==> config.mk <==
export PLATFORM = asap7
export DESIGN_NAME = virtual_input_ctrl_flat
export DESIGN_NICKNAME = d
export VERILOG_FILES = /design/src/rtl/virtual_input_ctrl_if.sv /design/src/rtl/virtual_input_ctrl.sv /design/src/flat_wrapper.sv
export SDC_FILE = /design/constraint.sdc
export NUM_CORES = 1
export LEC_CHECK = 0
export BUFFER_PORTS_ARGS = -buffer_cell BUFx2_ASAP7_75t_R
export CAP_MARGIN = 20
export CORE_UTILIZATION = 61
export CORNER = WC
export DETAILED_ROUTE_END_ITERATION = 12
export PLACE_DENSITY = 0.86
export REMOVE_ABC_BUFFERS = 1
export SYNTH_ARGS = -nofsm -noshare
export SYNTH_HDL_FRONTEND = slang
export SYNTH_SLANG_ARGS = --single-unit
==> constraint.sdc <==
# times in ps, capacitances in fF
create_clock -name clk -period 870 [get_ports clk]
set_clock_uncertainty 5 [all_clocks]
set_input_delay 130.5 -clock clk [delete_from_list [all_inputs] [get_ports clk]]
set_output_delay 130.5 -clock clk [all_outputs]
set_load 10 [all_outputs]
==> src/rtl/virtual_input_ctrl_if.sv <==
// Command port between the host-side decoder and the virtual input controller.
// The host drives valid/index/op; the controller answers with ready.
interface virtual_input_ctrl_if #(
    parameter int unsigned IDX_W = 5
);
    logic             cmd_valid;
    logic             cmd_ready;
    logic [IDX_W-1:0] cmd_index;
    logic [1:0]       cmd_op;

    modport master (
        output cmd_valid,
        output cmd_index,
        output cmd_op,
        input  cmd_ready
    );

    modport slave (
        input  cmd_valid,
        input  cmd_index,
        input  cmd_op,
        output cmd_ready
    );
endinterface

==> src/rtl/virtual_input_ctrl.sv <==
// Virtual push-button / slide-switch driver controlled by host commands:
// toggle, set, clear and a timed pulse that restores the original level.
module virtual_input_ctrl #(
    parameter int unsigned          N_BUTTONS    = 4,
    parameter int unsigned          N_SWITCHES   = 18,
    parameter int unsigned          IDX_W        = 5,
    parameter logic                 BUTTON_IDLE  = 1'b1,
    parameter logic [N_SWITCHES-1:0] SWITCH_INIT = '0,
    parameter int unsigned          PULSE_CYCLES = 1000000
) (
    input  logic                  clk,
    input  logic                  rst,
    virtual_input_ctrl_if.slave   cmd,
    output logic [N_BUTTONS-1:0]  buttons,
    output logic [N_SWITCHES-1:0] switches,
    output logic                  busy,
    output logic                  err
);

    localparam int unsigned NTOT     = N_BUTTONS + N_SWITCHES;
    localparam int unsigned GLOB_IDX = (32'd1 << IDX_W) - 1;
    localparam int unsigned CW       = $clog2(PULSE_CYCLES + 1);
    localparam logic [CW-1:0] CNT_LOAD = CW'(PULSE_CYCLES - 1);

    // Buttons and switches share one vector: index i lives at bit NTOT-1-i.
    localparam logic [NTOT-1:0] RST_VEC = {{N_BUTTONS{BUTTON_IDLE}}, SWITCH_INIT};
    localparam logic [NTOT-1:0] SET_VEC = {{N_BUTTONS{~BUTTON_IDLE}}, {N_SWITCHES{1'b1}}};
    localparam logic [NTOT-1:0] CLR_VEC = {{N_BUTTONS{BUTTON_IDLE}}, {N_SWITCHES{1'b0}}};

    typedef enum logic {StIdle, StPulse} state_t;

    state_t          state_q, state_d;
    logic [NTOT-1:0] vec_q, vec_d;
    logic [NTOT-1:0] mask_q, mask_d;
    logic [NTOT-1:0] orig_q, orig_d;
    logic [CW-1:0]   cnt_q, cnt_d;
    logic            err_q, err_d;

    int unsigned     idx;
    logic            in_range;
    logic            is_glob;
    logic [NTOT-1:0] mask;

    always_comb begin
        idx      = 32'(cmd.cmd_index);
        in_range = idx < NTOT;
        is_glob  = idx == GLOB_IDX;
        mask     = in_range ? (NTOT'(1) << (NTOT - 1 - idx)) : '0;
    end

    always_comb begin
        state_d = state_q;
        vec_d   = vec_q;
        mask_d  = mask_q;
        orig_d  = orig_q;
        cnt_d   = cnt_q;
        err_d   = 1'b0;
        unique case (state_q)
            StIdle: begin
                if (cmd.cmd_valid) begin
                    if (is_glob) begin
                        vec_d = RST_VEC;
                    end else if (in_range) begin
                        unique case (cmd.cmd_op)
                            2'b00: vec_d = vec_q ^ mask;
                            2'b01: vec_d = (vec_q & ~mask) | (SET_VEC & mask);
                            2'b10: vec_d = (vec_q & ~mask) | (CLR_VEC & mask);
                            default: begin
                                vec_d   = vec_q ^ mask;
                                mask_d  = mask;
                                orig_d  = vec_q & mask;
                                cnt_d   = CNT_LOAD;
                                state_d = StPulse;
                            end
                        endcase
                    end else begin
                        err_d = 1'b1;
                    end
                end
            end
            StPulse: begin
                if (cnt_q == '0) begin
                    vec_d   = (vec_q & ~mask_q) | orig_q;
                    state_d = StIdle;
                end else begin
                    cnt_d = cnt_q - CW'(1);
                end
            end
            default: state_d = StIdle;
        endcase
    end

    always_ff @(posedge clk or posedge rst) begin
        if (rst) begin
            state_q <= StIdle;
            vec_q   <= RST_VEC;
            mask_q  <= '0;
            orig_q  <= '0;
            cnt_q   <= '0;
            err_q   <= 1'b0;
        end else begin
            state_q <= state_d;
            vec_q   <= vec_d;
            mask_q  <= mask_d;
            orig_q  <= orig_d;
            cnt_q   <= cnt_d;
            err_q   <= err_d;
        end
    end

    assign buttons       = vec_q[NTOT-1:N_SWITCHES];
    assign switches      = vec_q[N_SWITCHES-1:0];
    assign cmd.cmd_ready = state_q == StIdle;
    assign busy          = state_q != StIdle;
    assign err           = err_q;

endmodule

==> src/flat_wrapper.sv <==
// flat-port wrapper written by rule: the top's interface ports become plain ports
module virtual_input_ctrl_flat 
#(
    parameter int unsigned          N_BUTTONS    = 4,
    parameter int unsigned          N_SWITCHES   = 18,
    parameter int unsigned          IDX_W        = 5,
    parameter logic                 BUTTON_IDLE  = 1'b1,
    parameter logic [N_SWITCHES-1:0] SWITCH_INIT = '0,
    parameter int unsigned          PULSE_CYCLES = 1000000
)
  (clk, rst, buttons, switches, busy, err, cmd_cmd_valid, cmd_cmd_index, cmd_cmd_op, cmd_cmd_ready);
  virtual_input_ctrl_if #(.IDX_W(IDX_W)) cmd_i ();
  input  logic clk;
  input  logic rst;
  output logic [N_BUTTONS-1:0] buttons;
  output logic [N_SWITCHES-1:0] switches;
  output logic busy;
  output logic err;
  input wire logic [$bits(cmd_i.cmd_valid)-1:0] cmd_cmd_valid;
  input wire logic [$bits(cmd_i.cmd_index)-1:0] cmd_cmd_index;
  input wire logic [$bits(cmd_i.cmd_op)-1:0] cmd_cmd_op;
  output wire logic [$bits(cmd_i.cmd_ready)-1:0] cmd_cmd_ready;
  assign cmd_i.cmd_valid = cmd_cmd_valid;
  assign cmd_i.cmd_index = cmd_cmd_index;
  assign cmd_i.cmd_op = cmd_cmd_op;
  assign cmd_cmd_ready = cmd_i.cmd_ready;
  virtual_input_ctrl #(.N_BUTTONS(N_BUTTONS), .N_SWITCHES(N_SWITCHES), .IDX_W(IDX_W), .BUTTON_IDLE(BUTTON_IDLE), .SWITCH_INIT(SWITCH_INIT), .PULSE_CYCLES(PULSE_CYCLES)) u_core (.clk(clk), .rst(rst), .cmd(cmd_i), .buttons(buttons), .switches(switches), .busy(busy), .err(err));
endmodule
==> results.md, run 1 <==
* Max IR drop VDD at 0.001142 V
* Placed Cells at 696
* Post-synthesis cell count at 526
* H-tree depth at 3
* Status: completed
* Seq cells post-synth at 88
* Num rows at 41
* Total routed wirelength at 1447 µm
* Top cells by area, synth: DFFASRHQNx1, AO21x1, OAI21x1
* Period Utilization, post-route at 75.49%
* Clk buf depth at 2
* Slew margin rel. at between 10% and 20%
* Critical path startpoint: u_core.busy$_DFF_PP0_
* Setup bufs post-CTS at 0
* Avg Synthesized Cell Area at approximately 0.14 µm²
* Setup violators final at 0
* Seq/Total Area, Yosys at 43.89%
* Largest net degree at the start of global routing at 64
* Critical path class: reg -> out
* Layout Cells excl Fill at 712
* GPL Wtd Cong at 0.5640
* Fin. max-slew vios at 0
* Mapped Area at about 76 µm²
* Detailed-route DRC error count at 0
* Die Span X at 13.16 µm
* Initial core utilization at about 62%
* Core area at 123.1 µm²
* Synthesis-to-finish area growth at 10.17%
* Clock root cell: BUFx4
* First-pass GRT wire length at 2371 µm
* Pwr dens at 1556 mW/mm²
* Leading area contributor after synthesis: DFFASRHQNx1
* FF-to-FF Start: u_core.busy$_DFF_PP0_
* Vias at 5522
* Ys flop type: DFFASRHQNx1
* Tot GR Track Use at slightly above 10%
* WL/cell at 2.032 µm
* RSZ-0062 raised after global routing: false
* Hold WC Path Type: in -> async
* Share of layout cells above drive strength 1 at a little over a fifth
* Max Cap Violations at 0
* Req. time, crit path at 735 ps
* LEAKAGE at between 0.9 and 1 µW
* Data arrival, critical path at 521 ps
* Share of the synthesized area in the top cell type at between 40 and 50%
* Vias in the first global route at ~4900
* DR iter-0 viols at 182
* Final ANT Viol Nets at 0
* Worst Setup Start Kind: flop
* Crit path capture type: primary output
* YS warnings at 1
* Dpl hpwl at between 1000 and 1500 µm
* I/O Pins at 35
* Overflow after GRT at 0
* Power Total at 130.3 µW
* Via density at 7.756
* Antenna cells at 0
* Final hold vios at 0
* 1st-pass router iterations at 4
* Ys async rst share at 100.0%
* Worst-path fanout max at 51
* CTS tree: built
* Die H at 13.16 µm
* CTS resizes at 0
* Minimum clock period at approximately 660 ps
* Post-CTS Hold Fix Bufs at 0
* Fmax at 1.523 GHz
* Slew @ Worst Pin at 260.0 ps
* Worst-path clk slew at 40 ps
* Clk sinks at 88
* Die area at 173.2 µm²
* CTS buffer count at 9
* Synth unique cells at just over 40
* # port buffers at 34
* Worst-Skew Late Latency at roughly 95 ps
* Nets at 635
## sequential cells by signal, summed over array words and instances (netlist names)
| register | cells |
|---|---|
| u_core.orig_q | 22 |
| u_core.mask_q | 22 |
| u_core.cnt_q | 20 |
| u_core.busy | 1 |
| u_core.err | 1 |
| u_core.vec_q | 22 |
## routing by layer
metal,wire length [µm],up-vias,track usage (%),share of wire [%]
M6,0,0,0,0
M4,159,50,2.498,11
M7,0,-,0,0
M2,523,3060,24.83,36
M3,729,415,20.70,50
M1,-,1997,-,-
M5,35,0,2.426,2.4
## Yosys cell counts (2+ instances only)
cell and number:
AO32x1 22, BUFx6f 3, AO221x1 6, DFFASRHQNx1 88, OR2x2 5, OR5x1 5
OAI22x1 10, NOR2x1 17, OR4x1 4, AO21x1 51, AO22x2 12, OAI21x1 26
OA21x2 6, AO211x2 3, AO22x1 7, AND2x2 21, NAND3x1 4, AND4x2 3
OR3x1 28, NAND2x1 12, AOI22x1 5, AND5x2 2, INVx1 69, BUFx2 31
AOI21x1 19, BUFx3 3, OA211x2 7, XNOR2x2 6, AND3x1 17, XOR2x2 4
AND4x1 16, AND5x1 5
## cells by family (layout without fill, tap and decap cells)
kind of cell,after synthesis,in the layout,synth area share (%)
xor+xnor,10,10,2.110
simple gates,140,140,17.99
compound gates,179,179,27.55
flops,88,88,43.89
other cells,1,88,0.05755
buf+inv,108,125,8.402
## per-stage QoR
stage / setup WS (ps) / instance area [µm²] / TNS (ps) / hold WS (ps) / utilization, %
2_1_floorplan: -30.14 / 76.59 / -407.6 / 72.33 / -
3_3_place_gp: 259.4 / 81.97 / 0 / 74.76 / 66.56
4_1_cts: 211.4 / 83.73 / 0 / 76.08 / 68.00
6_report: 213.2 / 83.73 / 0 / 69.13 / 68.00
5_1_grt: 187.2 / 83.73 / 0 / 68.19 / 68.00
3_5_place_dp: 251.1 / 81.97 / 0 / 77.08 / 66.56
## cell usage in the layout (no fill, tap or decap), types with 2 or more instances in the layout
| cell | count |
|---|---|
| AO21x1 | 50 |
| INVx1 | 67 |
| AND4x2 | 3 |
| AO21x2 | 2 |
| TIEHIx1 | 88 |
| AO211x2 | 3 |
| AND4x1 | 16 |
| BUFx8 | 3 |
| AO32x1 | 22 |
| AND5x1 | 5 |
| OA21x2 | 6 |
| AO221x1 | 6 |
| AOI22x1 | 5 |
| BUFx2 | 36 |
| OR4x1 | 4 |
| OR5x1 | 5 |
| INVx4 | 3 |
| AND3x1 | 17 |
| DFFASRHQNx1 | 88 |
| BUFx4 | 9 |
| OAI21x1 | 26 |
| INVx3 | 2 |
| NAND3x1 | 4 |
| OA211x2 | 7 |
| AO22x2 | 12 |
| XNOR2x2 | 6 |
| AOI21x1 | 19 |
| XOR2x2 | 4 |
| OR2x2 | 5 |
| NAND2x1 | 12 |
| AO22x1 | 7 |
| AND2x2 | 21 |
| NOR2x1 | 17 |
| BUFx3 | 2 |
| OAI22x1 | 10 |
| AND5x2 | 2 |
| OR3x1 | 28 |
## final cells by class
class / count / area [µm²]
Clock inverter: 4 / 0.3208
Sequential cell: 88 / 33.36
Multi-Input combinational cell: 329 / 36.23
Timing Repair Buffer: 39 / 2.916
Clock buffer: 12 / 1.443
Tie cell: 88 / 3.849
Fill cell: 586 / 39.41
Inverter: 70 / 3.222
Tap cell: 82 / 2.391
## report_power, final
group	internal, µW	leakage, µW	switching, µW	total [µW]
Combinational	1.71	0.695	8.10	10.5
Sequential	62.8	0.206	0	63.0
Clock	25.3	0.0297	31.5	56.8
## worst max-delay path, cell delays in order, from the launching register on
cell	delay, ps
DFFASRHQNx1	126
BUFx2	76
INVx2	22
BUFx3	98
BUFx2	95
## final timing paths
path / endpoint / slack, ps / cells past startpoint
worst min register to register: u_core.orig_q[5]$_DFFE_PP0P_ / 75 / 1
max in group asynchronous: u_core.vec_q[19]$_DFFE_PP1P_ / 595 / 3
worst max register to register: u_core.vec_q[16]$_DFFE_PP0P_ / 227 / 7
worst max-delay path: busy / 213 / 4
min in group clk: u_core.orig_q[5]$_DFFE_PP0P_ / 75 / 1
worst min-delay path: u_core.vec_q[10]$_DFFE_PP0P_ / 69 / 2
(Power assumes the default switching activity.)
==> run 2, diff against run 1 <==
--- a/config.mk
+++ b/config.mk
@@ -7,10 +7,10 @@
 export LEC_CHECK = 0
 export BUFFER_PORTS_ARGS = -buffer_cell BUFx2_ASAP7_75t_R
 export CAP_MARGIN = 20
-export CORE_UTILIZATION = 61
+export CORE_UTILIZATION = 55
 export CORNER = WC
 export DETAILED_ROUTE_END_ITERATION = 12
-export PLACE_DENSITY = 0.86
+export PLACE_DENSITY = 0.82
 export REMOVE_ABC_BUFFERS = 1
 export SYNTH_ARGS = -nofsm -noshare
 export SYNTH_HDL_FRONTEND = slang
==> constraint.sdc (replaced) <==
# times in ps, capacitances in fF
create_clock -name clk -period 580 [get_ports clk]
set_clock_uncertainty 5 [all_clocks]
set_input_delay 87 -clock clk [delete_from_list [all_inputs] [get_ports clk]]
set_output_delay 87 -clock clk [all_outputs]
set_load 10 [all_outputs]
==> results.md, run 2 (synthesis gave the netlist of run 1 again) <==
* Status: completed
* CTS tree: built
* Antenna cells at 0
* LEAKAGE at 0.9578 µW
* 1st-pass router iterations at 4
* Pwr dens at about 2300 mW/mm²
* FF-to-FF Start: u_core.cnt_q[13]$_DFFE_PP0P_
* Post-CTS Hold Fix Bufs at 0
* Fin. max-slew vios at 0
* CP Buf/Inv Count at 3
* Setup bufs post-CTS at 0
* Die H at 13.76 µm
* GPL Wtd Cong at 0.5620
* Final hold vios at 0
* Total routed wirelength at 1518 µm
* Worst-path clk slew at 35 ps
* I/O Pins at 35
* Slowest stage cell, crit path: DFFASRHQNx1
* Critical path class: reg -> out
* Worst-path fanout max at 37
* Req. time, crit path at 488 ps
* Die Span X at 13.76 µm
* Dpl hpwl at about 1100 µm
* Die area at about 190 µm²
* Max IR drop VDD at 0.001240 V
* Setup violators final at 0
* CP max stage delay at 130 ps
* Biggest regs: u_core.mask_q x22, u_core.orig_q x22, u_core.vec_q x22
* Largest net degree at the start of global routing at 59
* Hold WC Path Type: in -> async
* Slew margin rel. at 31.11%
* DR iter-0 viols at 142
* Fill cells at 727
* Fmax at 1.909 GHz
* Worst-Skew Late Latency at 94 ps
* # port buffers at 34
* Clk buf depth at 2
* Final ANT Viol Nets at 0
* Via density at approximately 7.6
* Tot GR Track Use at 9.909%
* Share of layout cells above drive strength 1 at approximately 23%
* Power Total at 191.8 µW
* Synthesis-to-finish area growth at 11.55%
* Overflow after GRT at 0
* CTS buffer count at 9
* Vias in the first global route at 5245
* Minimum clock period at about 520 ps
* Period Utilization, post-route at 90.33%
* Clk sinks at 88
* Most frequent cells in the layout: DFFASRHQNx1, TIEHIx1, INVx1
* Crit path capture type: primary output
* H-tree depth at 3
* CTS resizes at 0
* Core area at 136.0 µm²
* Nets at 649
* Data arrival, critical path at approximately 430 ps
* Critical path startpoint: u_core.busy$_DFF_PP0_
* Detailed-route DRC error count at 0
* Kind of cell adding the most delay to the critical path: buffers and inverters
* Vias at around 5500
* Max Cap Violations at 0
* WL/cell at 2.085 µm
* First-pass GRT wire length at ~2500 µm
* Slew @ Worst Pin at 220.5 ps
* Worst Setup Start Kind: flop
* Initial core utilization at 55.87%
* CP cell instances: INVx2 -> BUFx3 -> BUFx2
* Minimum hold slack at 31.96 ps
* Clock root cell: BUFx4
* RSZ-0062 raised after global routing: false
* Num rows at 43
run 2: cell count changes in the layout (fill, tap and decap cells not counted):
cell,change
BUFx2,+14
BUFx6f,+1
INVx4,-2
BUFx3,+1
INVx3,-2
run 2: final timing paths:
check	cells past startpoint	to	slack, ps
worst max-delay path	3	busy	56
worst min register to register	1	u_core.mask_q[6]$_DFFE_PP0P_	76
worst min-delay path	2	u_core.orig_q[8]$_DFFE_PP0P_	32
max in group asynchronous	3	u_core.busy$_DFF_PP0_	379
worst max register to register	5	u_core.vec_q[6]$_DFFE_PP0P_	65
min in group clk	3	u_core.err$_DFF_PP0_	42
run 2: cell type report:
type | instances | area, µm² | share of cell area [%]
clock buffers | 14 | 1.589 | 1.874
inverters | 70 | 3.222 | 3.801
multi-input cells | 329 | 36.23 | 42.73
flip-flops and latches | 88 | 33.36 | 39.35
well taps | 86 | 2.508 | 2.958
tie cells | 88 | 3.849 | 4.540
repair buffers | 53 | 4.024 | 4.746
run 2: report_power, final:
part           leakage (µW)  total (µW)  internal, µW  switching (µW)
logic                 0.725        15.8          2.71            12.3
registers             0.206        94.5          94.3               0
clock network        0.0266        81.6          38.0            43.6
run 2: layer usage:
layer / routed length (µm) / track usage [%] / vias up
M7: 0 / 0 / -
M3: 801 / 21.10 / 359
M1: - / - / 2023
M6: 0 / 0 / 0
M4: 150 / 2.030 / 40
M5: 47 / 3.221 / 2
M2: 518 / 22.00 / 3120
run 2: through the flow:
| step | setup WS (ps) | std cells | cell area, µm² | setup TNS [ps] | utilization [%] |
|---|---|---|---|---|---|
| floorplan | -320.1 | 575 | 76.59 | -11503 | - |
| global placement | 77.88 | 714 | 83.19 | 0 | 61.15 |
| detailed placement | 73.67 | 714 | 83.19 | 0 | 61.15 |
| CTS | 53.78 | 728 | 84.78 | 0 | 62.32 |
| global route | 32.67 | 728 | 84.78 | 0 | 62.32 |
| finish | 56.08 | 728 | 84.78 | 0 | 62.32 |
==> run 3, diff against run 2 <==
--- a/config.mk
+++ b/config.mk
@@ -7,7 +7,9 @@
 export LEC_CHECK = 0
 export BUFFER_PORTS_ARGS = -buffer_cell BUFx2_ASAP7_75t_R
 export CAP_MARGIN = 20
-export CORE_UTILIZATION = 55
+export CELL_PAD_IN_SITES_DETAIL_PLACEMENT = 1
+export CELL_PAD_IN_SITES_GLOBAL_PLACEMENT = 1
+export CORE_UTILIZATION = 45
 export CORNER = WC
 export DETAILED_ROUTE_END_ITERATION = 12
 export PLACE_DENSITY = 0.82
==> constraint.sdc (replaced) <==
# times in ps, capacitances in fF
create_clock -name clk -period 450 [get_ports clk]
set_clock_uncertainty 5 [all_clocks]
set_input_delay 67.5 -clock clk [delete_from_list [all_inputs] [get_ports clk]]
set_output_delay 67.5 -clock clk [all_outputs]
set_load 10 [all_outputs]
==> results.md, run 3 (synthesis gave the netlist of run 1 again) <==
* # port buffers at 34
* Worst-path clk slew at about 39 ps
* 1st-pass router iterations at 4
* Total routed wirelength at 1751 µm
* Worst Setup Start Kind: flop
* Largest net degree at the start of global routing at 52
* Nets at approximately 680
* RSZ-0062 raised after global routing: false
* Routed M3 length at 935 µm
* Clock root cell: BUFx4
* Via density at around 7.4
* Final hold vios at 1
* Synthesis-to-finish area growth at 16.48%
* Most frequent cells in the layout: DFFASRHQNx1, TIEHIx1, BUFx2
* Reg2Reg Setup Slack at approximately 10 ps
* Placed Cells at around 760
* Req. time, crit path at 514 ps
* Layout Cells excl Fill at 773
* Slew margin rel. at between 30% and 40%
* Clk sinks at 88
* M4 WL post-DR at 133 µm
* Antenna cells at 0
* Vias at 5720
* CTS tree: built
* Critical path class: reg -> reg
* Post-CTS Hold Fix Bufs at 0
* I/O Pins at 35
* Minimum hold slack at -2.037 ps
* Slew @ Worst Pin at 207.0 ps
* CP max stage delay at around 95 ps
* Die H at 15.00 µm
* Max Cap Violations at 0
* WL M2 at 641 µm
* Dpl hpwl at 1258 µm
* LEAKAGE at 1.047 µW
* Crit path capture type: flop
* Detailed-route DRC error count at 0
* Die area at 224.9 µm²
* CP cell instances: AND4x2 -> AND4x1 -> BUFx3 -> AO21x2 -> AND2x4 -> AO221x2
* CTS buffer count at 9
* Slowest stage cell, crit path: DFFASRHQNx1
* Setup violators final at 0
* Worst-Skew Late Latency at 96 ps
* Violated checks: hold timing
* Data arrival, critical path at 504 ps
* Pwr dens at between 2000 and 3000 mW/mm²
* DP Worst Slack at 9.497 ps
* Worst-path fanout max at 14
* Initial core utilization at 46.21%
* Fmax at between 2 and 2.5 GHz
* H-tree depth at 3
* DR iter-0 viols at 118
* FF-to-FF Start: u_core.cnt_q[3]$_DFFE_PP0P_
* Placed Area at 86.49 µm²
* Minimum clock period at approximately 440 ps
* Hold WC Path Type: in -> async
* Core area at 164.5 µm²
* Vias in the first global route at 5529
* Period Utilization, post-route at 97.77%
* Max layer used: M5
* Critical path startpoint: u_core.cnt_q[3]$_DFFE_PP0P_
* Share of layout cells above drive strength 1 at about 27%
* Finished Cell Area at approximately 89 µm²
* Clk buf depth at 2
* Die Span X at 15.00 µm
* First-pass GRT wire length at about 2800 µm
* Biggest regs: u_core.mask_q x22, u_core.orig_q x22, u_core.vec_q x22
* Final ANT Viol Nets at 0
* Fill cells at roughly 1100
* Max IR drop VDD at 0.001303 V
* Setup ws final at 10.03 ps
* Status: finished, violations left
* GPL Wtd Cong at 0.5762
* Fin. max-slew vios at 0
* Tot GR Track Use at 9.736%
* WL/cell at 2.265 µm
* Overflow after GRT at 0
* Num rows at 47
-- run 3: changes by cell type in the layout (fill, tap and decap cells not counted) --
cell,change
INVx3,+1
AO21x1,-1
BUFx6f,+6
BUFx2,+25
BUFx10,+3
BUFx3,+2
BUFx8,-1
BUFx4f,+1
AO21x2,+1
-- run 3: layout make-up --
type | count | area, µm² | share of cell area [%]
clock buffers | 15 | 1.823 | 2.059
repair buffers | 88 | 7.217 | 8.152
well taps | 94 | 2.741 | 3.096
tie cells | 88 | 3.849 | 4.348
flip-flops and latches | 88 | 33.36 | 37.68
inverters | 70 | 3.222 | 3.640
clock inverters | 1 | 0.07290 | 0.08235
multi-input cells | 329 | 36.25 | 40.94
-- run 3: worst paths after layout --
path,depth (start not counted),to
worst min register to register,1,u_core.orig_q[1]$_DFFE_PP0P_
max in group asynchronous,3,u_core.orig_q[7]$_DFFE_PP0P_
min in group clk,3,u_core.err$_DFF_PP0_
worst max register to register,6,u_core.cnt_q[12]$_DFFE_PP0P_
worst min-delay path,2,u_core.cnt_q[10]$_DFFE_PP0P_
worst max-delay path,6,u_core.cnt_q[12]$_DFFE_PP0P_
-- run 3: routing by layer --
metal,vias to the layer above,global-route usage (%)
M7,-,0
M6,0,0
M5,0,2.799
M4,34,2.044
M3,295,20.86
M2,3296,21.52
M1,2095,-
-- run 3: stage by stage --
stage	total power (µW)	TNS, ps	utilization (%)
after floorplan	139.5	-26641	-
after global routing	269.9	0	53.83
after CTS	261.9	0	53.79
after global placement	146.8	0	52.59
final	261.7	0	53.83
after detailed placement	147.1	0	52.59
-- run 3: power breakdown --
| group | total, µW | internal (µW) | switching [µW] |
|---|---|---|---|
| Clock | 118 | 58.4 | 59.6 |
| Sequential | 122 | 121 | 0 |
| Combinational | 22.1 | 4.69 | 16.6 |
| Total | 262 | 184 | 76.2 |
-- run 3: critical path: cells and delay by family (launching register included) --
kind,cells,cell delay (ps)
AO/OA/AOI/OAI,2,94
buffers and inverters,1,44
flip-flops,1,95
AND/OR/NAND/NOR,3,175
-- run 3: timing repair --
item	4_1_cts	5_1_grt
endpoints found under the setup margin	2	17
gates resized for setup	4	3
setup buffers	0	0
